This run uses the IHP SG13G2 PDK with a modified .lib file. The gates' delay, capacitance and power values were changed, so the results differ from those of the original IHP SG13G2. The other PDK files (.lef, .gds, wire RC) are unchanged.

[src/rtl/mac_const.vh]
// Shared constants for the MAC drain path: framing modes, FSM encodings and beats per snapshot.
`ifndef MAC_CONST_VH
`define MAC_CONST_VH

`define MAC_SINGLE      2'd0
`define MAC_DUAL        2'd1
`define MAC_QUAD        2'd2

`define MAC_DRAIN_IDLE  1'b0
`define MAC_DRAIN_SEND  1'b1

`define MAC_DRAIN_BEATS 4

`endif

[src/rtl/mac_out_drain_pkg.sv]
// Types and framing helper for mac_out_drain, built on the constants in mac_const.vh.
// Build option MAC_DRAIN_DBUF_EN (used by the importing modules) selects double buffering.
`include "mac_const.vh"

package mac_out_drain_pkg;

    typedef enum logic {
        DRAIN_IDLE = `MAC_DRAIN_IDLE,
        DRAIN_SEND = `MAC_DRAIN_SEND
    } drain_state_e;

    localparam int         DRAIN_BEATS = `MAC_DRAIN_BEATS;
    localparam logic [1:0] LAST_BEAT   = 2'(DRAIN_BEATS - 1);

    // A result spans 1, 2 or 4 lanes; unknown modes fall back to single-lane results.
    function automatic logic beat_is_last(input logic [1:0] mode, input logic [1:0] beat);
        case (mode)
            `MAC_DUAL: return beat[0];
            `MAC_QUAD: return beat == LAST_BEAT;
            default:   return 1'b1;
        endcase
    endfunction

endpackage

[src/rtl/mac_drain_snap.sv]
// Snapshot storage for mac_out_drain: one entry by default, a two-entry FIFO when
// MAC_DRAIN_DBUF_EN is defined (then it also exposes the entry behind the head).
module mac_drain_snap #(
    parameter int ACC_W = 32
`ifdef MAC_DRAIN_DBUF_EN
    ,
    parameter int CONF_W = 3
`endif
) (
    input  logic                  clk,
    input  logic                  rst,
    input  logic                  push,
    input  logic                  pop,
    input  logic [3:0][ACC_W-1:0] push_data,
`ifdef MAC_DRAIN_DBUF_EN
    input  logic [CONF_W-1:0]     push_cfg,
    output logic [CONF_W-1:0]     nxt_cfg,
    output logic [ACC_W-1:0]      nxt_lane0,
`endif
    output logic [3:0][ACC_W-1:0] head_data,
    output logic                  full
);

`ifdef MAC_DRAIN_DBUF_EN
    logic [1:0][3:0][ACC_W-1:0] data_mem_q, data_mem_d;
    logic [1:0][CONF_W-1:0]     cfg_mem_q, cfg_mem_d;
    logic                       rd_ptr_q, rd_ptr_d;
    logic                       wr_ptr_q, wr_ptr_d;
    logic [1:0]                 count_q, count_d;

    always_comb begin
        // NOTE: every always_comb output gets a default first so no path can infer a latch.
        data_mem_d = data_mem_q;
        cfg_mem_d  = cfg_mem_q;
        rd_ptr_d   = rd_ptr_q;
        wr_ptr_d   = wr_ptr_q;
        count_d    = count_q;
        if (push) begin
            data_mem_d[wr_ptr_q] = push_data;
            cfg_mem_d[wr_ptr_q]  = push_cfg;
            wr_ptr_d             = ~wr_ptr_q;
        end
        if (pop) begin
            rd_ptr_d = ~rd_ptr_q;
        end
        // A push and a pop in the same cycle leave the occupancy unchanged.
        case ({push, pop})
            2'b10:   count_d = count_q + 2'd1;
            2'b01:   count_d = count_q - 2'd1;
            default: count_d = count_q;
        endcase
    end

    always_ff @(posedge clk) begin
        // NOTE: sequential state uses <= so every flop samples pre-edge values together.
        if (rst) begin
            rd_ptr_q <= 1'b0;
            wr_ptr_q <= 1'b0;
            count_q  <= 2'd0;
        end else begin
            rd_ptr_q <= rd_ptr_d;
            wr_ptr_q <= wr_ptr_d;
            count_q  <= count_d;
        end
        // NOTE: payload storage is not reset; it is only ever read behind a nonzero count.
        data_mem_q <= data_mem_d;
        cfg_mem_q  <= cfg_mem_d;
    end

    assign head_data = data_mem_q[rd_ptr_q];
    assign nxt_cfg   = cfg_mem_q[~rd_ptr_q];
    assign nxt_lane0 = data_mem_q[~rd_ptr_q][0];
    assign full      = (count_q == 2'd2);
`else
    logic [3:0][ACC_W-1:0] data_q, data_d;
    logic                  full_q, full_d;

    always_comb begin
        data_d = push ? push_data : data_q;
        full_d = full_q;
        if (push) begin
            full_d = 1'b1;
        end else if (pop) begin
            full_d = 1'b0;
        end
    end

    always_ff @(posedge clk) begin
        if (rst) begin
            full_q <= 1'b0;
        end else begin
            full_q <= full_d;
        end
        data_q <= data_d;
    end

    assign head_data = data_q;
    assign full      = full_q;
`endif

endmodule

[src/rtl/mac_out_drain.sv]
// Snapshots the four MAC accumulator lanes and drains them as framed beats on a valid/ready stream.
// Define MAC_DRAIN_DBUF_EN for a two-entry snapshot buffer with bubble-free back-to-back drains.
module mac_out_drain
    import mac_out_drain_pkg::*;
#(
    parameter int MAC_CONF_WIDTH = 3,
    parameter int MAC_MIN_WIDTH  = 8,
    parameter int MAC_ACC_WIDTH  = 4 * MAC_MIN_WIDTH
) (
    input  logic                      clk,
    input  logic                      rst,
    input  logic [MAC_CONF_WIDTH-1:0] cfg,
    input  logic                      capture,
    input  logic [MAC_ACC_WIDTH-1:0]  in0,
    input  logic [MAC_ACC_WIDTH-1:0]  in1,
    input  logic [MAC_ACC_WIDTH-1:0]  in2,
    input  logic [MAC_ACC_WIDTH-1:0]  in3,
    output logic                      capture_ready,
    output logic [MAC_ACC_WIDTH-1:0]  out_data,
    output logic                      out_valid,
    input  logic                      out_ready,
    output logic [1:0]                out_lane,
    output logic                      out_last,
    output logic [MAC_CONF_WIDTH-1:0] out_cfg,
    input  logic                      clr_overrun,
    output logic                      overrun
);

    drain_state_e                   state_q, state_d;
    logic [1:0]                     beat_q, beat_d;
    logic [MAC_ACC_WIDTH-1:0]       out_data_q, out_data_d;
    logic                           out_last_q, out_last_d;
    logic [MAC_CONF_WIDTH-1:0]      out_cfg_q, out_cfg_d;
    logic                           overrun_q, overrun_d;

    logic [3:0][MAC_ACC_WIDTH-1:0]  lanes;
    logic [3:0][MAC_ACC_WIDTH-1:0]  head_data;
    logic                           snap_full;
    logic                           accept;
    logic                           fire;
    logic                           pop;
    logic [1:0]                     beat_nxt;
`ifdef MAC_DRAIN_DBUF_EN
    logic [MAC_CONF_WIDTH-1:0]      nxt_cfg;
    logic [MAC_ACC_WIDTH-1:0]       nxt_lane0;
`endif

    assign lanes         = {in3, in2, in1, in0};
    // The single-entry buffer is full exactly while sending, so this equals state == IDLE there.
    assign capture_ready = !snap_full;
    assign accept        = capture & capture_ready;
    assign out_valid     = (state_q == DRAIN_SEND);
    assign fire          = out_valid & out_ready;
    assign pop           = fire & (beat_q == LAST_BEAT);
    assign beat_nxt      = beat_q + 2'd1;

    mac_drain_snap #(
        .ACC_W     (MAC_ACC_WIDTH)
`ifdef MAC_DRAIN_DBUF_EN
        ,
        .CONF_W    (MAC_CONF_WIDTH)
`endif
    ) u_snap (
        .clk       (clk),
        .rst       (rst),
        .push      (accept),
        .pop       (pop),
        .push_data (lanes),
`ifdef MAC_DRAIN_DBUF_EN
        .push_cfg  (cfg),
        .nxt_cfg   (nxt_cfg),
        .nxt_lane0 (nxt_lane0),
`endif
        .head_data (head_data),
        .full      (snap_full)
    );

    always_comb begin
        state_d    = state_q;
        beat_d     = beat_q;
        out_data_d = out_data_q;
        out_last_d = out_last_q;
        out_cfg_d  = out_cfg_q;
        overrun_d  = overrun_q;

        case (state_q)
            DRAIN_IDLE: begin
                // Beat 0 comes straight from the inputs; the snapshot supplies beats 1..3.
                if (accept) begin
                    state_d    = DRAIN_SEND;
                    beat_d     = 2'd0;
                    out_data_d = in0;
                    out_cfg_d  = cfg;
                    out_last_d = beat_is_last(cfg[1:0], 2'd0);
                end
            end
            DRAIN_SEND: begin
                if (fire && !pop) begin
                    beat_d     = beat_nxt;
                    out_data_d = head_data[beat_nxt];
                    out_last_d = beat_is_last(out_cfg_q[1:0], beat_nxt);
                end else if (pop) begin
                    state_d = DRAIN_IDLE;
                    beat_d  = 2'd0;
`ifdef MAC_DRAIN_DBUF_EN
                    // Chain into the buffered snapshot, or the one arriving this very cycle.
                    if (snap_full) begin
                        state_d    = DRAIN_SEND;
                        out_data_d = nxt_lane0;
                        out_cfg_d  = nxt_cfg;
                        out_last_d = beat_is_last(nxt_cfg[1:0], 2'd0);
                    end else if (accept) begin
                        state_d    = DRAIN_SEND;
                        out_data_d = in0;
                        out_cfg_d  = cfg;
                        out_last_d = beat_is_last(cfg[1:0], 2'd0);
                    end
`endif
                end
            end
            default: state_d = DRAIN_IDLE;
        endcase

        if (capture && !capture_ready) begin
            overrun_d = 1'b1;
        end else if (clr_overrun) begin
            overrun_d = 1'b0;
        end
    end

    always_ff @(posedge clk) begin
        if (rst) begin
            state_q    <= DRAIN_IDLE;
            beat_q     <= 2'd0;
            out_data_q <= '0;
            out_last_q <= 1'b0;
            out_cfg_q  <= '0;
            overrun_q  <= 1'b0;
        end else begin
            state_q    <= state_d;
            beat_q     <= beat_d;
            out_data_q <= out_data_d;
            out_last_q <= out_last_d;
            out_cfg_q  <= out_cfg_d;
            overrun_q  <= overrun_d;
        end
    end

    assign out_data = out_data_q;
    assign out_lane = beat_q;
    assign out_last = out_last_q;
    assign out_cfg  = out_cfg_q;
    assign overrun  = overrun_q;

endmodule

[config.mk]
export PLATFORM = ihp-sg13g2
export DESIGN_NAME = mac_out_drain
export DESIGN_NICKNAME = d
export VERILOG_FILES = /design/src/rtl/mac_out_drain_pkg.sv /design/src/rtl/mac_drain_snap.sv /design/src/rtl/mac_out_drain.sv
export VERILOG_INCLUDE_DIRS = /design/src /design/src/rtl
export SDC_FILE = /design/constraint.sdc
export NUM_CORES = 1
export LEC_CHECK = 0
export ABC_AREA = 0
export BUFFER_PORTS_ARGS = -buffer_cell sg13g2_buf_2
export CAP_MARGIN = 20
export CORE_UTILIZATION = 54
export DETAILED_ROUTE_END_ITERATION = 16
export LIB_FILES = /design/modified/sg13g2_stdcell_typ_1p20V_25C.lib
export PLACE_DENSITY = 0.8
export SLEW_MARGIN = 20
export SYNTH_ARGS = -nofsm -noshare
export SYNTH_HDL_FRONTEND = slang
export SYNTH_SLANG_ARGS = --single-unit
[constraint.sdc]
create_clock -name clk -period 0.8 [get_ports clk]
set_input_delay 0.08 -clock clk [delete_from_list [all_inputs] [get_ports clk]]
set_output_delay 0.08 -clock clk [all_outputs]
set_load 0.005 [all_outputs]
[ihp-sg13g2_excerpts/config.mk]
# Some lines of ihp-sg13g2/config.mk
# The design's config.mk overrides what is set with ?=.
export DONT_USE_CELLS += \
sg13g2_lgcp_1 \
sg13g2_sighold \
sg13g2_slgcp_1 \
sg13g2_dfrbp_2
export IO_PLACER_V ?= Metal2
export IO_PLACER_H ?= Metal3
export MIN_ROUTING_LAYER    ?= Metal2
export MAX_ROUTING_LAYER    ?= Metal5
[ihp-sg13g2_excerpts/tech.lef]
# Some lines of ihp-sg13g2/lef/sg13g2_tech.lef
LAYER Metal2
  TYPE ROUTING ;
  DIRECTION VERTICAL ;
  PITCH 0.48 ;
  WIDTH 0.20 ;
END Metal2
LAYER Metal3
  TYPE ROUTING ;
  DIRECTION HORIZONTAL ;
  PITCH 0.42 ;
  WIDTH 0.20 ;
END Metal3
LAYER Metal4
  TYPE ROUTING ;
  DIRECTION VERTICAL ;
  PITCH 0.48 ;
  WIDTH 0.20 ;
END Metal4
LAYER Metal5
  TYPE ROUTING ;
  DIRECTION HORIZONTAL ;
  PITCH 0.42 ;
  WIDTH 0.20 ;
END Metal5
# Some lines of ihp-sg13g2/lef/sg13g2_stdcell.lef
SITE CoreSite
  CLASS CORE ;
  SIZE 0.48 BY 3.78 ;
END CoreSite
[ihp-sg13g2_excerpts/setRC.tcl]
# Some lines of ihp-sg13g2/setRC.tcl
# Resistance in kohm and capacitance in pF, per um of wire. Final timing uses extracted values instead.
set_layer_rc -layer Metal2 -resistance 2.53519E-03 -capacitance 1.69121E-04
set_layer_rc -layer Metal3 -resistance 1.54329E-03 -capacitance 1.82832E-04
set_layer_rc -layer Metal4 -resistance 6.31424E-04 -capacitance 1.66454E-04
set_layer_rc -layer Metal5 -resistance 6.84051E-04 -capacitance 8.57431E-05
set_wire_rc -signal -resistance 2.07259E-03 -capacitance 1.73072E-04
set_wire_rc -clock -resistance 2.48603E-03 -capacitance 1.44812E-04
[ihp-sg13g2_excerpts/modified/cells.lib]
/* modified .lib: these are not the original PDK's values */
/* An excerpt, not the whole library; the values are the modified ones that the flow read. Cells:
   for some kinds of gate, the type with the most instances after synthesis of run 1. It also covers
   part of the worst setup path after layout of run 1. Some of that path's arcs have their delay
   table, with only the index points near the path's slews and loads. Where several tables fit an
   arc's edges, the slowest sets its delay; tables that set no delay on this path are left out.
   Further tables are examples, with their first few index points only. Other cells, attributes and
   tables are omitted. */
/* /design/modified/sg13g2_stdcell_typ_1p20V_25C.lib (modified) */
library (sg13g2_stdcell_typ_1p20V_25C) {
  delay_model : table_lookup;
  capacitive_load_unit (1,pf);
  leakage_power_unit : "1pW";
  time_unit : "1ns";
  voltage_unit : "1V";
  nom_voltage : 1.2;
  power_lut_template (POWER_7x7ds1) {
    variable_1 : input_transition_time;
    variable_2 : total_output_net_capacitance;
  }
  lu_table_template (TIMING_DELAY_7x7ds1) {
    variable_1 : input_net_transition;
    variable_2 : total_output_net_capacitance;
  }
  power_lut_template (passive_POWER_7x1ds1) {
    variable_1 : input_transition_time;
  }
  cell (sg13g2_a21oi_1) {
    area : 9.072;
    cell_leakage_power : 122.49;
    pin (Y) {
      direction : "output";
      function : "!((A1*A2)+B1)";
      internal_power () {
        related_pin : "B1";
        rise_power (POWER_7x7ds1) {
          index_1 ("0.0186, 0.0966");
          index_2 ("0.001, 0.0234");
          values ( \
            "0.0020284, 0.00243311", \
            "0.00197463, 0.00220801" \
          );
        }
      }
    }
    pin (A1) {
      direction : "input";
      capacitance : 0.00274267;
      rise_capacitance : 0.00271719;
      fall_capacitance : 0.00276815;
    }
    pin (A2) {
      direction : "input";
      capacitance : 0.00277504;
      rise_capacitance : 0.0028172;
      fall_capacitance : 0.00273288;
    }
    pin (B1) {
      direction : "input";
      capacitance : 0.00261924;
      rise_capacitance : 0.00268341;
      fall_capacitance : 0.00255509;
    }
  }
  cell (sg13g2_a22oi_1) {
    area : 10.8486;
    pin (Y) {
      direction : "output";
      function : "!((A1*A2)+(B1*B2))";
      timing () {
        related_pin : "B1";
        timing_sense : negative_unate;
        timing_type : combinational;
        when : "(A1 * !A2)";
        cell_rise (TIMING_DELAY_7x7ds1) {
          index_1 ("0.0186, 0.0966");
          index_2 ("0.001, 0.0234, 0.039");
          values ( \
            "0.0364878, 0.121142, 0.178871", \
            "0.0560599, 0.144145, 0.202052" \
          );
        }
      }
    }
    pin (A1) {
      direction : "input";
      capacitance : 0.00282429;
      rise_capacitance : 0.00280332;
      fall_capacitance : 0.00284525;
    }
    pin (A2) {
      direction : "input";
      capacitance : 0.00281708;
      rise_capacitance : 0.00286382;
      fall_capacitance : 0.00277034;
    }
    pin (B1) {
      direction : "input";
      capacitance : 0.00276446;
      rise_capacitance : 0.0028893;
      fall_capacitance : 0.00263964;
    }
    pin (B2) {
      direction : "input";
      capacitance : 0.002744;
      rise_capacitance : 0.0028017;
      fall_capacitance : 0.00268632;
    }
  }
  cell (sg13g2_and2_1) {
    area : 9.072;
    cell_leakage_power : 165.132;
    pin (X) {
      direction : "output";
      function : "(A*B)";
      timing () {
        related_pin : "A";
        timing_sense : positive_unate;
        timing_type : combinational;
        cell_fall (TIMING_DELAY_7x7ds1) {
          index_1 ("0.0186, 0.0966");
          index_2 ("0.001, 0.0234");
          values ( \
            "0.0411578, 0.0819775", \
            "0.0656544, 0.107492" \
          );
        }
      }
    }
    pin (A) {
      direction : "input";
      capacitance : 0.0029748;
      rise_capacitance : 0.00297691;
      fall_capacitance : 0.00297267;
    }
    pin (B) {
      direction : "input";
      capacitance : 0.00296726;
      rise_capacitance : 0.00302971;
      fall_capacitance : 0.00290481;
    }
  }
  cell (sg13g2_buf_2) {
    area : 9.072;
    cell_leakage_power : 176.099;
    pin (X) {
      direction : "output";
      function : "A";
      timing () {
        related_pin : "A";
        timing_sense : positive_unate;
        timing_type : combinational;
        cell_rise (TIMING_DELAY_7x7ds1) {
          index_1 ("0.0186, 0.0966");
          index_2 ("0.001, 0.0468");
          values ( \
            "0.0330803, 0.0744592", \
            "0.05517, 0.0971866" \
          );
        }
      }
    }
    pin (A) {
      direction : "input";
      capacitance : 0.00298596;
      rise_capacitance : 0.00303582;
      fall_capacitance : 0.00293609;
    }
  }
  cell (sg13g2_dfrbpq_1) {
    area : 48.9888;
    cell_leakage_power : 387.992;
    pin (Q) {
      direction : "output";
      function : "IQ";
    }
    pin (CLK) {
      direction : "input";
      capacitance : 0.00282507;
      rise_capacitance : 0.00302874;
      fall_capacitance : 0.00258746;
      internal_power () {
        rise_power (passive_POWER_7x1ds1) {
          index_1 ("0.0186, 0.0966");
          values ( \
            "0.00994212, 0.00959445" \
          );
        }
      }
    }
    pin (D) {
      direction : "input";
      capacitance : 0.00144801;
      rise_capacitance : 0.00143772;
      fall_capacitance : 0.00145831;
    }
    pin (RESET_B) {
      direction : "input";
      capacitance : 0.00518839;
      rise_capacitance : 0.00519852;
      fall_capacitance : 0.00517995;
    }
    ff (IQ,IQN) {
      clear : "RESET_B'";
      clocked_on : "CLK";
      next_state : "D";
    }
  }
  cell (sg13g2_dfrbpq_2) {
    area : 50.8032;
    pin (Q) {
      direction : "output";
      function : "IQ";
      timing () {
        related_pin : "CLK";
        timing_sense : non_unate;
        timing_type : rising_edge;
        cell_fall (TIMING_DELAY_7x7ds1) {
          index_1 ("0.0186, 0.0966");
          index_2 ("0.001, 0.0468");
          values ( \
            "0.133437, 0.183335", \
            "0.163498, 0.213339" \
          );
        }
      }
    }
    pin (CLK) {
      direction : "input";
      capacitance : 0.00283464;
      rise_capacitance : 0.00303865;
      fall_capacitance : 0.00259662;
    }
    pin (D) {
      direction : "input";
      capacitance : 0.00145175;
      rise_capacitance : 0.0014416;
      fall_capacitance : 0.0014619;
    }
    pin (RESET_B) {
      direction : "input";
      capacitance : 0.00523333;
      rise_capacitance : 0.0052439;
      fall_capacitance : 0.00522453;
    }
    ff (IQ,IQN) {
      clear : "RESET_B'";
      clocked_on : "CLK";
      next_state : "D";
    }
  }
  cell (sg13g2_inv_1) {
    area : 5.4432;
    cell_leakage_power : 64.8933;
    pin (Y) {
      direction : "output";
      function : "!(A)";
      timing () {
        related_pin : "A";
        timing_sense : negative_unate;
        timing_type : combinational;
        cell_rise (TIMING_DELAY_7x7ds1) {
          index_1 ("0.0186, 0.0966, 0.174");
          index_2 ("0.001, 0.0234, 0.039");
          values ( \
            "0.0197421, 0.081501, 0.123012", \
            "0.0382401, 0.122284, 0.165448", \
            "0.0474809, 0.154589, 0.202788" \
          );
        }
      }
    }
    pin (A) {
      direction : "input";
      capacitance : 0.00295347;
      rise_capacitance : 0.00300678;
      fall_capacitance : 0.00290018;
    }
  }
  cell (sg13g2_mux2_1) {
    area : 18.144;
    cell_leakage_power : 177.364;
    pin (X) {
      direction : "output";
      function : "(!S*A0)+(S*A1)";
      timing () {
        related_pin : "A0";
        timing_sense : positive_unate;
        timing_type : combinational;
        cell_rise (TIMING_DELAY_7x7ds1) {
          index_1 ("0.0186, 0.0966");
          index_2 ("0.001, 0.0234");
          values ( \
            "0.0645429, 0.122237", \
            "0.0935559, 0.151521" \
          );
        }
      }
      internal_power () {
        related_pin : "S";
        rise_power (POWER_7x7ds1) {
          index_1 ("0.0186, 0.0966, 0.174");
          index_2 ("0.001, 0.0234, 0.039");
          values ( \
            "0.00662604, 0.00690388, 0.00692396", \
            "0.00655936, 0.00682311, 0.00686574", \
            "0.00653659, 0.00674865, 0.00679362" \
          );
        }
      }
    }
    pin (A0) {
      direction : "input";
      capacitance : 0.00291958;
      rise_capacitance : 0.00296416;
      fall_capacitance : 0.00287498;
    }
    pin (A1) {
      direction : "input";
      capacitance : 0.00302884;
      rise_capacitance : 0.00307325;
      fall_capacitance : 0.00298444;
    }
    pin (S) {
      direction : "input";
      capacitance : 0.00530283;
      rise_capacitance : 0.00535142;
      fall_capacitance : 0.00525423;
    }
  }
  cell (sg13g2_nand2_1) {
    area : 7.2576;
    cell_leakage_power : 67.4338;
    pin (Y) {
      direction : "output";
      function : "!(A*B)";
      timing () {
        related_pin : "A";
        timing_sense : negative_unate;
        timing_type : combinational;
        cell_rise (TIMING_DELAY_7x7ds1) {
          index_1 ("0.0186, 0.0966");
          index_2 ("0.001, 0.0234, 0.039");
          values ( \
            "0.0231724, 0.0885975, 0.132698", \
            "0.0445797, 0.132103, 0.177777" \
          );
        }
      }
    }
    pin (A) {
      direction : "input";
      capacitance : 0.00317452;
      rise_capacitance : 0.0032204;
      fall_capacitance : 0.00312864;
    }
    pin (B) {
      direction : "input";
      capacitance : 0.00327593;
      rise_capacitance : 0.00340563;
      fall_capacitance : 0.00314622;
    }
  }
  cell (sg13g2_nor2_1) {
    area : 7.2576;
    cell_leakage_power : 60.5342;
    pin (Y) {
      direction : "output";
      function : "!(A+B)";
      timing () {
        related_pin : "A";
        timing_sense : negative_unate;
        timing_type : combinational;
        cell_fall (TIMING_DELAY_7x7ds1) {
          index_1 ("0.0186, 0.0966");
          index_2 ("0.001, 0.0234, 0.039");
          values ( \
            "0.0231352, 0.0705267, 0.102356", \
            "0.0473218, 0.113387, 0.14759" \
          );
        }
      }
    }
    pin (A) {
      direction : "input";
      capacitance : 0.00282783;
      rise_capacitance : 0.00280133;
      fall_capacitance : 0.00285434;
    }
    pin (B) {
      direction : "input";
      capacitance : 0.00271473;
      rise_capacitance : 0.00278328;
      fall_capacitance : 0.00264617;
    }
  }
  cell (sg13g2_o21ai_1) {
    area : 9.072;
    cell_leakage_power : 131.706;
    pin (Y) {
      direction : "output";
      function : "!((A1+A2)*B1)";
      timing () {
        related_pin : "A1";
        timing_sense : negative_unate;
        timing_type : combinational;
        cell_rise (TIMING_DELAY_7x7ds1) {
          index_1 ("0.0186, 0.0966, 0.174");
          index_2 ("0.001, 0.0234, 0.039");
          values ( \
            "0.0621626, 0.207973, 0.307815", \
            "0.0886739, 0.23811, 0.338215", \
            "0.105912, 0.263901, 0.364373" \
          );
        }
      }
    }
    pin (A1) {
      direction : "input";
      capacitance : 0.00377614;
      rise_capacitance : 0.00387988;
      fall_capacitance : 0.00367239;
    }
    pin (A2) {
      direction : "input";
      capacitance : 0.00374147;
      rise_capacitance : 0.00395084;
      fall_capacitance : 0.0035321;
    }
    pin (B1) {
      direction : "input";
      capacitance : 0.00359479;
      rise_capacitance : 0.00369557;
      fall_capacitance : 0.003494;
    }
  }
  cell (sg13g2_or4_1) {
    area : 14.5152;
    cell_leakage_power : 156.377;
    pin (X) {
      direction : "output";
      function : "(A+B+C+D)";
      timing () {
        related_pin : "A";
        timing_sense : positive_unate;
        timing_type : combinational;
        cell_rise (TIMING_DELAY_7x7ds1) {
          index_1 ("0.0186, 0.0966");
          index_2 ("0.001, 0.0234, 0.039");
          values ( \
            "0.047285, 0.0960337, 0.126963", \
            "0.077441, 0.126083, 0.157023" \
          );
        }
      }
    }
    pin (A) {
      direction : "input";
      capacitance : 0.00271724;
      rise_capacitance : 0.00273107;
      fall_capacitance : 0.00270341;
    }
    pin (B) {
      direction : "input";
      capacitance : 0.00262201;
      rise_capacitance : 0.00265886;
      fall_capacitance : 0.00258516;
    }
    pin (C) {
      direction : "input";
      capacitance : 0.00258761;
      rise_capacitance : 0.00264114;
      fall_capacitance : 0.00253409;
    }
    pin (D) {
      direction : "input";
      capacitance : 0.0025014;
      rise_capacitance : 0.0026109;
      fall_capacitance : 0.00239191;
    }
  }
  cell (sg13g2_tiehi) {
    area : 7.2576;
    cell_leakage_power : 49.3562;
    pin (L_HI) {
      direction : "output";
      function : "1";
    }
  }
  cell (sg13g2_xnor2_1) {
    area : 14.5152;
    cell_leakage_power : 210.348;
    pin (Y) {
      direction : "output";
      function : "!(A^B)";
      timing () {
        related_pin : "A";
        timing_sense : non_unate;
        timing_type : combinational;
        cell_rise (TIMING_DELAY_7x7ds1) {
          index_1 ("0.0186, 0.0966, 0.174");
          index_2 ("0.001, 0.0234");
          values ( \
            "0.0505884, 0.173366", \
            "0.0762022, 0.203282", \
            "0.0921139, 0.229121" \
          );
        }
      }
    }
    pin (A) {
      direction : "input";
      capacitance : 0.00511583;
      rise_capacitance : 0.00514603;
      fall_capacitance : 0.00508563;
    }
    pin (B) {
      direction : "input";
      capacitance : 0.00463036;
      rise_capacitance : 0.00464975;
      fall_capacitance : 0.00461098;
    }
  }
}
# results with the modified .lib
* Word-level counts from Yosys, hierarchy flattened
Cells that the tools add are included.
Storage, ports and cells: bits of input ports 136, output and inout bits 41, flip-flop bits (word level) 169, logic and storage cells 58
Cells by class: mux-type cells 22, reduce and logical (&&, ||, !) cells 10, magnitude comparators 1, bitwise operators 4, add/subtract/negate cells 1, eq/ne operators 9
Operator list (number):
- 32-bit 2-to-1 mux | 3
- 32-bit binary-select mux with 2-bit select | 1
- 32-bit one-hot mux with 2 select lines | 1
- 1-bit 2-to-1 mux | 10
- 2-bit equality test, second input constant | 4
- 2-bit 2-to-1 mux | 3
- 1-bit one-hot mux with 2 select lines | 3
- 2-bit AND reduction | 3
- 2-bit by 1-bit equality test with 1-bit output, second input constant | 2
- 2-bit by 1-bit != test with 1-bit output, second input constant | 2
- 2-bit one-hot mux with 2 select lines | 1
- 2-bit nonzero test | 2
- 1-bit AND | 3
- 2-bit by 3-bit less-than comparator with 1-bit output, second input constant | 1
- 3-bit by 1-bit != test with 1-bit output, second input constant | 1
- 2-bit by 1-bit adder with 2-bit output, second input constant | 1
- 1-bit logical AND | 2
- 1-bit logical NOT | 2
- 2-bit OR reduction | 1
- 1-bit inverter | 1

* Logic depth before layout (Yosys ltp)
Gate-level depths: netlist of run 1.
depth after elaboration 6, gate-level depth with buffers 8, mapped depth without buffers 4

* By module
Synthesis of run 1 repeated with hierarchy kept, for this count alone.
Unflattened totals: cells, all modules 644, area total of the unflattened synthesis 14540.5 um2
Modules (own cells, without submodules):
- mac_drain_snap | seq. area each 6319.6 um2, times used 1, cells an instance 276, area an instance 9278.8 um2
- mac_out_drain | seq. area each 1959.6 um2, times used 1, cells an instance 368, area an instance 5261.6 um2

* Worst setup path after synthesis of run 1
OpenSTA, ideal clock, no wires.
kind reg-to-reg, from reg state_q (netlist: out_valid), to reg out_data_q[14] (netlist: out_data[14]), stages on the path, launching flop included 8, library setup time 0.094 ns, required time 0.706 ns, clock period less this slack 0.656 ns, slack 0.144 ns, path buffers 3, arrival 0.562 ns, cell sequence dfrbpq_1 buf_8 inv_2 a22oi_1 buf_2 buf_8 or4_1 a21oi_2
Between the ends: cells in the longest elaborated chain, start to end 6, elaborated cells on any way between the ends 9, those cells by class eq/ne (2); mux (1); bitwise (3); reduce/logical (3)
Ends and longest elaborated chain:
- from (decl) | RTL line mac_out_drain.sv:29 | drain_state_e state_q, state_d;
- from (signal assigned) | RTL line mac_out_drain.sv:140 | state_q <= state_d;
- 1-bit AND | RTL line mac_out_drain.sv:53 | assign fire = out_valid & out_ready;
- 1-bit AND | RTL line mac_out_drain.sv:54 | assign pop = fire & (beat_q == LAST_BEAT);
- 1-bit logical NOT | RTL line mac_out_drain.sv:98 | if (fire && !pop) begin
- 1-bit logical AND | RTL line mac_out_drain.sv:98
- 2-bit by 1-bit != test with 1-bit output (no line)
- 2-bit AND reduction (no line)
- to (signal assigned) | RTL line mac_out_drain.sv:142 | out_data_q <= out_data_d;
- to (decl) | RTL line mac_out_drain.sv:31 | logic [MAC_ACC_WIDTH-1:0] out_data_q, out_data_d;
Parallel ways exist; a longest one is shown, timed or not. A chain may end at the register's enable or synchronous reset.

* Final worst setup path of run 1
from reg state_q (netlist: out_valid), to reg out_data_q[24] (netlist: out_data[24])
Same word-level chain as after synthesis.

* The excerpt's cells in the synthesized netlist of run 1
Cells by type:
- dfrbpq_1 | number 169, total area 8279.1 um2
- mux2_1 | number 161, total area 2921.2 um2
- nor2_1 | number 40, total area 290.3 um2
- a21oi_1 | number 38, total area 344.7 um2
- nand2_1 | number 36, total area 261.3 um2
- inv_1 | number 35, total area 190.5 um2
- a22oi_1 | number 33, total area 358.0 um2
- buf_2 | number 25, total area 226.8 um2
- o21ai_1 | number 5, total area 45.4 um2
- or4_1 | number 1, total area 14.5 um2
- xnor2_1 | number 1, total area 14.5 um2
- and2_1 | number 1, total area 9.1 um2
- tiehi | number 1, total area 7.3 um2
- other types (13) | number 104, total area 1197.5 um2
- total | number 650, total area 14160.1 um2

* Slew, load and delay along the final worst setup path of run 1
Extracted parasitics: loads include the wires, and delays are computed at the effective capacitance, not at the whole load.
Start of the path: kind reg-to-reg, clock arrival at the launching flip-flop 0.2135 ns
Arcs:
- dfrbpq_2 | timing arc CLK to Q, edge in and out rise to fall, wire delay to the input 0.0000 ns, slew at the input 0.0151 ns, fanout 7, load capacitance 0.0343 pF, arc delay 0.1682 ns, output arrival 0.3817 ns
- and2_1 | timing arc A to X, edge in and out fall to fall, wire delay to the input 0.0002 ns, slew at the input 0.0520 ns, fanout 4, load capacitance 0.0140 pF, arc delay 0.0755 ns, output arrival 0.4574 ns
- a22oi_1 | timing arc B1 to Y, edge in and out fall to rise, wire delay to the input 0.0000 ns, slew at the input 0.0383 ns, fanout 2, load capacitance 0.0088 pF, arc delay 0.0714 ns, output arrival 0.5288 ns
- buf_2 | timing arc A to X, edge in and out rise to rise, wire delay to the input 0.0001 ns, slew at the input 0.0712 ns, fanout 2, load capacitance 0.0104 pF, arc delay 0.0565 ns, output arrival 0.5855 ns
- buf_2 | timing arc A to X, edge in and out rise to rise, wire delay to the input 0.0002 ns, slew at the input 0.0201 ns, fanout 7, load capacitance 0.0348 pF, arc delay 0.0636 ns, output arrival 0.6493 ns
- buf_1 | timing arc A to X, edge in and out rise to rise, wire delay to the input 0.0008 ns, slew at the input 0.0472 ns, fanout 5, load capacitance 0.0218 pF, arc delay 0.0726 ns, output arrival 0.7227 ns
- nor2_1 | timing arc A to Y, edge in and out rise to fall, wire delay to the input 0.0002 ns, slew at the input 0.0568 ns, fanout 1, load capacitance 0.0056 pF, arc delay 0.0466 ns, output arrival 0.7694 ns
- a221oi_1 | timing arc B2 to Y, edge in and out fall to rise, wire delay to the input 0.0000 ns, slew at the input 0.0316 ns, fanout 1, load capacitance 0.0046 pF, arc delay 0.0923 ns, output arrival 0.8618 ns
At the end point: arrival 0.8618 ns, required time 0.9089 ns, slack 0.0470 ns

# results with the modified .lib
==> summary.txt, run 1 <==
Status
  • Outcome: complete, but fails checks
  • Failing checks: fanout limit

Synthesis
  • Register bit total from synthesis: 169
  • Top post-synthesis cells by area: dfrbpq_1, mux2_1, a221oi_1
  • Synth warn: 1
  • Syn Area/Cell: 21.8 um^2
  • Netlist Area Pre-Place: 14200 um^2
  • Synth top area share: 58.5%
  • Post-Synthesis Cells: 650
  • Post-synthesis cell type with the largest combined area: dfrbpq_1
  • Post-synth cell types: 26
  • Sequential area share after synthesis: 58.5%

Placement
  • Placed Area: 17300 um^2
  • Gpl congestion: 0.522
  • Port bufs: 176
  • Dpl ws: 8.93 ps
  • Placed insts: 1029
  • HPWL after DPL: 21500 um

Global route
  • Antenna violations before repair: 0
  • Total congestion overflow: 0
  • Global-route wire length before repair: 44900 um
  • Pin count of the biggest net entering global routing: 17
  • Total GRT Usage: 10.1%
  • Number of global-route vias before repair: 6537

Floorplan
  • Row count: 42
  • Initial core utilization: 55.3%
  • Ports: 177
  • Tapcell Cnt: 0
  • Placeable Area: 25600 um^2
  • DIE AREA: 38800 um^2
  • Die span in x: 197 um
  • Vert. Die Dim: 197 um

Power and ir drop
  • Combinational fraction of design power: 10.4%
  • Cell area power density: 1150 nW/um^2
  • Leak: 0.451 uW
  • VDD IR max: 16.9 mV
  • P_int: 18900 uW
  • Clk network pwr share: 38.3%
  • Switching Share: 18.9%
  • Psw: 4410 uW
  • Sequential share of power: 51.2%

Routing
  • Routed Metal2 length: 16400 um
  • Routed WL: 29800 um
  • Avg WL per Cell: 25.2 um
  • Initial DRC count: 399
  • Residual DRC: 0
  • Total iterations of the first detailed-routing run: 4
  • Vias/cell: 5.24
  • ANT nets after route: 0
  • Vias: 6187
  • Routed wl Metal3: 12600 um
  • Metal4 routed WL: 752 um

Timing
  • Fin crit share: 94.1%
  • Final setup vio count: 0
  • Period minus WS final: 753 ps
  • Max-fanout violation count: 1
  • Clk_skew: 4.24 ps
  • Slew Viols, Final: 0
  • Worst-Margin Slew: 134 ps
  • FMAX: 1330 MHz
  • Final Hold Vio Count: 0
  • PnR worst setup slack: 47.0 ps
  • Max_slew headroom: 94.6%
  • Final Hold Slack: 13.7 ps

Setup path
  • Crit end category: flip-flop
  • Worst Setup SP: out_valid
  • Max FO, Critical Path: 7
  • Crit start category: flip-flop
  • Reg-to-reg endpoint: out_data[24]
  • R2r setup slk: 50 ps
  • Worst setup path endpoint: out_data[24]
  • Worst EP arrival: 860 ps
  • Worst path required time: 910 ps
  • Worst R2R Start: out_valid
  • Worst R2R Path Depth: 7
  • Crit Path Category: flip-flop to flip-flop

CTS
  • Clk root buf: buf_8
  • CTS tree: done
  • Cts bufs inserted: 49
  • Reg clk slew, reported paths: 20 ps
  • CTS HTree Levels: 5
  • Clock sink count: 169
  • Clock Path Buffers: 3
  • Worst skew pair latency: 220 ps

Layout
  • Post-Route Utilization: 79.4%
  • Layout Nets: 1309
  • Area Overhead vs Synth: 43.6%
  • Share of layout cells above drive strength 1: 23.9%
  • Final cell count without fillers: 1180
  • Cell area after layout: 20300 um^2
  • # diodes: 0

Hold path
  • Min-delay worst type: input pin to flip-flop

Run
  • Max-Cap Viols: 0
logic make-up after synthesis:
kind of cell	synth area share, %
xor gates and xnor gates	0.103
buffers and inverters	5.14
DFF	58.5
AOI/OAI and AO/OA	8.67
other	0.0513
and+or+nand+nor	6.94
muxes	20.6
power by group through the flow:
stage	combinational, uW	clock (uW)	sequential, uW
finish	2430	8930	11900
global route	2660	9390	12000
CTS	2350	9010	11900
detailed placement	2090	0	12000
global placement	2050	0	11900
floorplan	1360	0	11800
layout make-up:
class | instances | area, um^2
Timing Repair Buffer | 355 | 3900
Sequential cell | 169 | 8280
Clock buffer | 58 | 1590
Multi-Input combinational cell | 393 | 5150
Tie cell | 169 | 1230
Fill cell | 915 | 5260
Inverter | 36 | 198
synth_stat cells:
library cell and count:
a21oi_1 38, a21oi_2 1, a221oi_1 32, a22oi_1 33, and2_1 1, buf_1 14
buf_2 25, buf_4 9, buf_8 3, dfrbpq_1 169, inv_1 35, inv_2 1
mux2_1 161, nand2_1 36, nand2_2 1, nand2b_1 33, nand3_1 2, nand3b_1 1
nor2_1 40, nor2b_1 3, nor2b_2 1, nor3_1 3, o21ai_1 5, or4_1 1
tiehi 1, xnor2_1 1
state kept, by name (all words and copies together), names as in the netlist:
| name | cells |
|---|---|
| out_data | 32 |
| out_valid | 1 |
| overrun | 1 |
| out_cfg | 3 |
| out_lane | 2 |
| out_last | 1 |
| u_snap.full | 1 |
| u_snap.head_data | 128 |
worst max-delay path, cell delays in order, from the launching register on:
cell and delay (ps):
dfrbpq_2 170, and2_1 80, a22oi_1 70, buf_2 60, buf_2 60, buf_1 70
nor2_1 50, a221oi_1 90
placed cells by master, fill, tap and decap left out, types with 2 or more instances in the layout:
cell type      netlist  final
dlygate4sd3_1        0     90
buf_8                3     38
buf_2               25    215
buf_4                9      7
a221oi_1            32     32
o21ai_1              5      5
buf_1               14     47
nand3_1              2      2
mux2_1             161    161
inv_1               35     35
dfrbpq_1           169    168
nor2_1              40     40
nand2_1             36     36
buf_16               0     16
nor2b_1              3      2
tiehi                1    169
nor3_1               3      3
a21oi_1             38     38
nor2b_2              1      2
nand2b_1            33     33
a22oi_1             33     33
how the worst min path moves through the flow:
stage	to	startpoint	depth (start not counted)	slack [ps]
after global routing	u_snap.head_data[111]	in3[15]	2	-3
final	u_snap.head_data[125]	in3[29]	2	10
after CTS	u_snap.head_data[60]	in1[28]	2	0.05
after detailed placement	out_data[30]	rst	2	190
after global placement	out_data[28]	rst	2	190
after floorplan	out_cfg[0]	cfg[0]	2	160
per-layer routing:
metal	vias up	GRT usage, %	share of wire, %
Metal3	123	15.6	42
Metal4	0	0	2.5
Metal1	3322	-	-
Metal2	2742	26.0	55
Metal5	-	0	0
metrics by stage:
step / power (uW) / TNS, ps
2_1_floorplan: 13200 / 0
3_3_place_gp: 14000 / 0
3_5_place_dp: 14100 / 0
4_1_cts: 23300 / 0
5_1_grt: 24100 / -13.0
6_report: 23300 / 0
repair_timing:
action / in CTS / in global routing
endpoints found under the hold margin: 82 / 13
setup buffers: 1 / 2
gates resized for setup: 0 / 4
pin swaps: 1 / 1
endpoints found under the setup margin: 2 / 30
hold buffers: 77 / 13
No activity file was read; power rests on OpenSTA's default activity.
==> run 2, diff against run 1 <==
==> constraint.sdc (replaced) <==
create_clock -name clk -period 0.8 [get_ports clk]
set_input_delay 0.2 -clock clk [delete_from_list [all_inputs] [get_ports clk]]
set_output_delay 0.2 -clock clk [all_outputs]
set_load 0.005 [all_outputs]
# results with the modified .lib
==> run 2 against run 1 <==
Clock power shrank 0.8%. Flip-flop and latch count unchanged. Total power shrank 1.5%. Wire length is 7.6% lower. Global-route usage down 0.55 points. Largest power group unchanged. Cell count shrank 7.2%. Register-to-register slack is essentially flat. Worst setup slack gained 2.6 ps. The run still ends with fanout limit unresolved. First-iteration DRC count shrank 36%. Hold slack better by 96 ps. Core utilization shrank 5.4 points. Highest routed layer unchanged.
==> summary.txt, run 2 (synthesis results as in run 1) <==
Layout
  • Share of layout cells above drive strength 1: 26.3%
  • # diodes: 0
  • Most frequent cells in the layout: buf_2, tiehi, dfrbpq_1
  • Max reg flops: 128
  • Layout Nets: 1224
  • Area Overhead vs Synth: 33.9%
  • Most common cell after layout, fill and taps aside: buf_2
  • Fillers: 1081
  • Post-Route Utilization: 74.1%

CTS
  • CTS HTree Levels: 5
  • Cts bufs inserted: 49
  • Clk root buf: buf_8
  • CTS tree: done
  • Worst skew pair latency: 210 ps
  • Reg clk slew, reported paths: 20 ps
  • Clock Path Buffers: 3
  • Clock sink count: 169

Global route
  • Antenna violations before repair: 0
  • Global-route wire length before repair: 42400 um
  • Total congestion overflow: 0
  • Number of global-route vias before repair: 6208
  • Total GRT Usage: 9.56%
  • Pin count of the biggest net entering global routing: 17

Routing
  • Residual DRC: 0
  • Routed WL: 27500 um
  • Vias: 5699
  • Total iterations of the first detailed-routing run: 4
  • Initial DRC count: 257
  • Vias/cell: 5.20
  • Avg WL per Cell: 25.1 um
  • ANT nets after route: 0

Hold path
  • Min-delay worst type: input pin to flip-flop
  • Worst Hold Depth: 2
  • Hold EP: out_data[29]
  • Min-Delay Startpoint: rst

Placement
  • Dpl ws: -138 ps
  • Port bufs: 176
  • Gpl congestion: 0.517
  • HPWL after DPL: 21800 um

Setup path
  • R2r setup slk: 50 ps
  • WP buf/inv: 2
  • Cell family contributing the most delay on the critical path: compound AO/OA/AOI/OAI gates
  • Max FO, Critical Path: 4
  • Critical Path Slowest Stage Cell: dfrbpq_2
  • Max incr delay on CP: 160 ps
  • Worst path required time: 900 ps
  • Crit start category: flip-flop
  • Crit end category: flip-flop
  • Worst R2R Start: out_lane[1]
  • Reg-to-reg endpoint: out_last
  • Worst EP arrival: 850 ps
  • Worst path cell trace: buf_1, inv_1, o21ai_1, nand3_1, a221oi_1
  • Crit Path Category: flip-flop to flip-flop
  • Worst R2R Path Depth: 5

Timing
  • Slew Viols, Final: 0
  • PnR worst setup slack: 49.7 ps
  • Period minus WS final: 750 ps
  • FMAX: 1330 MHz
  • Worst-Margin Slew: 119 ps
  • Max-fanout violation count: 1
  • Max_slew headroom: 95.2%
  • Fin crit share: 93.8%
  • Clk_skew: 5.36 ps
  • Final Hold Vio Count: 0
  • Final setup vio count: 0
  • Final Hold Slack: 110 ps

Power and ir drop
  • Leak: 0.480 uW
  • Total power: 23000 uW
  • Cell area power density: 1210 nW/um^2
  • VDD IR max: 17.4 mV

Floorplan
  • Vert. Die Dim: 197 um
  • Initial core utilization: 55.3%
  • Row count: 42
  • Die span in x: 197 um
  • Ports: 177
  • Tapcell Cnt: 0
  • Placeable Area: 25600 um^2
  • DIE AREA: 38800 um^2

Run
  • Max-Cap Viols: 0

Status
  • Outcome: complete, but fails checks
  • Failing checks: fanout limit
run 2: changes by cell type in the layout (fill, tap and decap cells not counted), sizes merged:
cell,delta
dlygate4sd3,-90
buf,+5
run 2: timing repair:
| action | 4_1_cts | 5_1_grt |
|---|---|---|
| resized for setup | 2 | 10 |
| setup buffers | 0 | 1 |
| hold buffers | 0 | 0 |
| endpoints found under the hold margin | 0 | 0 |
| gates cloned | 0 | 0 |
| setup endpoints to repair | 14 | 23 |
| pin swaps | 0 | 4 |
run 2: final cells by class:
class	instances	area [um^2]	share of cell area, %
clock buffers	58	1590	8.36
flip-flops and latches	169	8280	43.7
tie cells	169	1230	6.47
multi-input cells	393	5150	27.1
inverters	36	201	1.06
repair buffers	270	2520	13.3
run 2: how the worst max path moves through the flow:
| stage | start | end | slack (ps) | cells after the start |
|---|---|---|---|---|
| finish | out_lane[1] | out_last | 50 | 5 |
| global route | out_valid | out_data[5] | -5 | 6 |
| CTS | out_lane[0] | out_lane[0] | 20 | 3 |
| detailed placement | capture | u_snap.head_data[32] | -140 | 7 |
| global placement | capture | out_data[5] | -20 | 7 |
| floorplan | capture | out_data[14] | 80 | 7 |
run 2: report_power, final:
group | total, uW | switching, uW | internal, uW
combinational | 2150 | 990 | 1160
clock | 8860 | 2860 | 6000
sequential | 11900 | 432 | 11500
total | 23000 | 4280 | 18700
run 2: per-layer routing:
layer   track usage [%]  part of all wire [%]  wire, um
Metal3             15.0                    43     11900
Metal5                0                     0         0
Metal2             24.2                    55     15200
Metal4                0                   1.4       382
run 2: per-stage QoR:
stage / std cells / setup TNS (ps) / area (um^2)
final: 1095 / 0 / 19000
after global routing: 1095 / -12.6 / 19000
after CTS: 1094 / 0 / 18900
after detailed placement: 1036 / -1630 / 17300
after global placement: 1035 / -203 / 17300
after floorplan: 818 / 0 / 15400
==> run 3, diff against run 2 <==
==> constraint.sdc (replaced) <==
create_clock -name clk -period 0.8 [get_ports clk]
set_input_delay 0.12 -clock clk [delete_from_list [all_inputs] [get_ports clk]]
set_output_delay 0.12 -clock clk [all_outputs]
set_load 0.005 [all_outputs]
# results with the modified .lib
==> run 3 against run 2 <==
The run still ends with fanout limit unresolved. Cell count shrank 0.27%. Via count grew 1.1%. Clock power is essentially flat. Core utilization grew 0.099 points. Final area grew 0.13%. Largest power group unchanged. Die area is the same. Largest cell class unchanged. Global-route usage is essentially flat. Fmax grew 1.7%. Flip-flop and latch count is the same. Sequential power is essentially flat. Worst setup slack gained 13 ps. Register-to-register slack is essentially flat.
==> summary.txt, run 3 (synthesis results as in run 1) <==
Setup path
  • WP buf/inv: 3
  • Worst R2R Path Depth: 7
  • Crit Path Category: flip-flop to flip-flop
  • Max incr delay on CP: 160 ps
  • Levels on crit path: 7
  • Worst EP arrival: 840 ps
  • Critical Path Slowest Stage Cell: dfrbpq_2
  • Worst path cell trace: nand2_1, a22oi_1, buf_2, buf_8, buf_1, nor2_1, a221oi_1
  • Worst path required time: 900 ps
  • Cell family contributing the most delay on the critical path: compound AO/OA/AOI/OAI gates
  • Max FO, Critical Path: 7
  • Crit end category: flip-flop
  • Crit start category: flip-flop

Routing
  • ANT nets after route: 0
  • Total iterations of the first detailed-routing run: 6
  • Vias/cell: 5.28
  • Routed WL: 27800 um
  • Avg WL per Cell: 25.5 um
  • Vias: 5763
  • Initial DRC count: 291
  • Residual DRC: 0

CTS
  • Clock sink count: 169
  • Clk root buf: buf_8
  • Reg clk slew, reported paths: 20 ps
  • Worst skew pair latency: 210 ps
  • CTS HTree Levels: 5
  • CTS tree: done
  • Clock Path Buffers: 3
  • Cts bufs inserted: 49

Placement
  • Placed insts: 1031
  • Gpl congestion: 0.519
  • Port bufs: 176
  • Placed Area: 17400 um^2
  • HPWL after DPL: 21600 um

Layout
  • Post-Route Utilization: 74.2%
  • Final cell count without fillers: 1092
  • Most common cell after layout, fill and taps aside: buf_2
  • Most frequent cells in the layout: buf_2, tiehi, dfrbpq_1
  • Area Overhead vs Synth: 34.1%
  • Cell area after layout: 19000 um^2
  • Layout Nets: 1221
  • Fillers: 1078
  • # diodes: 0
  • Max reg flops: 128
  • Share of layout cells above drive strength 1: 26.4%

Floorplan
  • Ports: 177
  • Die span in x: 197 um
  • Initial core utilization: 55.3%
  • Tapcell Cnt: 0
  • Vert. Die Dim: 197 um
  • DIE AREA: 38800 um^2
  • Row count: 42
  • Placeable Area: 25600 um^2

Global route
  • Global-route wire length before repair: 42600 um
  • Pin count of the biggest net entering global routing: 17
  • Number of global-route vias before repair: 6285
  • Antenna violations before repair: 0
  • Total congestion overflow: 0
  • Total GRT Usage: 9.58%

Hold path
  • Min-delay worst type: input pin to flip-flop
  • Worst Hold Depth: 3

Timing
  • FMAX: 1360 MHz
  • Final Hold Vio Count: 0
  • Max-fanout violation count: 1
  • Final Hold Slack: 28.9 ps
  • Slew Viols, Final: 0
  • Max_slew headroom: 94.7%
  • Fin crit share: 92.2%
  • Clk_skew: 4.69 ps
  • Worst-Margin Slew: 134 ps
  • Final setup vio count: 0
  • Period minus WS final: 738 ps

Power and ir drop
  • Psw: 4320 uW
  • Switching Share: 18.8%
  • Clk network pwr share: 38.6%
  • P_int: 18700 uW
  • Total power: 23000 uW
  • Combinational fraction of design power: 9.5%
  • Cell area power density: 1210 nW/um^2
  • VDD IR max: 23.0 mV
  • Leak: 0.482 uW
  • Sequential share of power: 51.9%

Status
  • Failing checks: fanout limit
  • Outcome: complete, but fails checks

Run
  • Max-Cap Viols: 0
-- run 3: routing by layer --
metal / up-vias / global-route usage [%] / wire length [um] / part of all wire, %
Metal3: 81 / 15.4 / 12500 / 45
Metal5: - / 0 / 0 / 0
Metal4: 0 / 0.103 / 386 / 1.4
Metal2: 2549 / 23.8 / 15000 / 54
Metal1: 3133 / - / - / -
-- run 3: worst reg2reg max path, stage by stage (launching register included) --
cell and delay [ps]:
dfrbpq_2 160, nand2_1 60, a22oi_1 80, buf_2 60
buf_8 40, buf_1 80, nor2_1 50, a221oi_1 100
-- run 3: timing repair --
item | in CTS | in global routing
setup buffers | 0 | 2
endpoints found under the hold margin | 3 | 0
gates resized for setup | 0 | 6
hold buffers | 1 | 0
endpoints found under the setup margin | 0 | 20
-- run 3: through the flow --
stage	worst slack (ps)	setup TNS [ps]
after global routing	-6.58	-6.58
after global placement	56.7	0
after floorplan	144	0
after detailed placement	-30.4	-217
after CTS	21.9	0
final	62.2	0
-- run 3: area by class of cell --
class	count	area [um^2]	share of cell area, %
clock buffers	58	1590	8.35
multi-input cells	393	5150	27.1
repair buffers	267	2550	13.4
tie cells	169	1230	6.46
inverters	36	198	1.04
flip-flops and latches	169	8280	43.6
-- run 3: power groups by stage --
stage / logic [uW] / clock network (uW) / registers, uW
3_5_place_dp: 2140 / 0 / 12000
3_3_place_gp: 2080 / 0 / 11900
5_1_grt: 2410 / 9360 / 12000
4_1_cts: 2170 / 8990 / 11900
2_1_floorplan: 1360 / 0 / 11800
6_report: 2190 / 8890 / 11900
-- run 3: path summary, 6_finish.rpt --
check / from / endpoint / slack [ps]
max: out_lane[0] / out_data[2] / 60
min: cfg[2] / out_cfg[2] / 30
max reg2reg: out_lane[0] / out_data[2] / 60
min reg2reg: out_data[26] / out_data[26] / 230
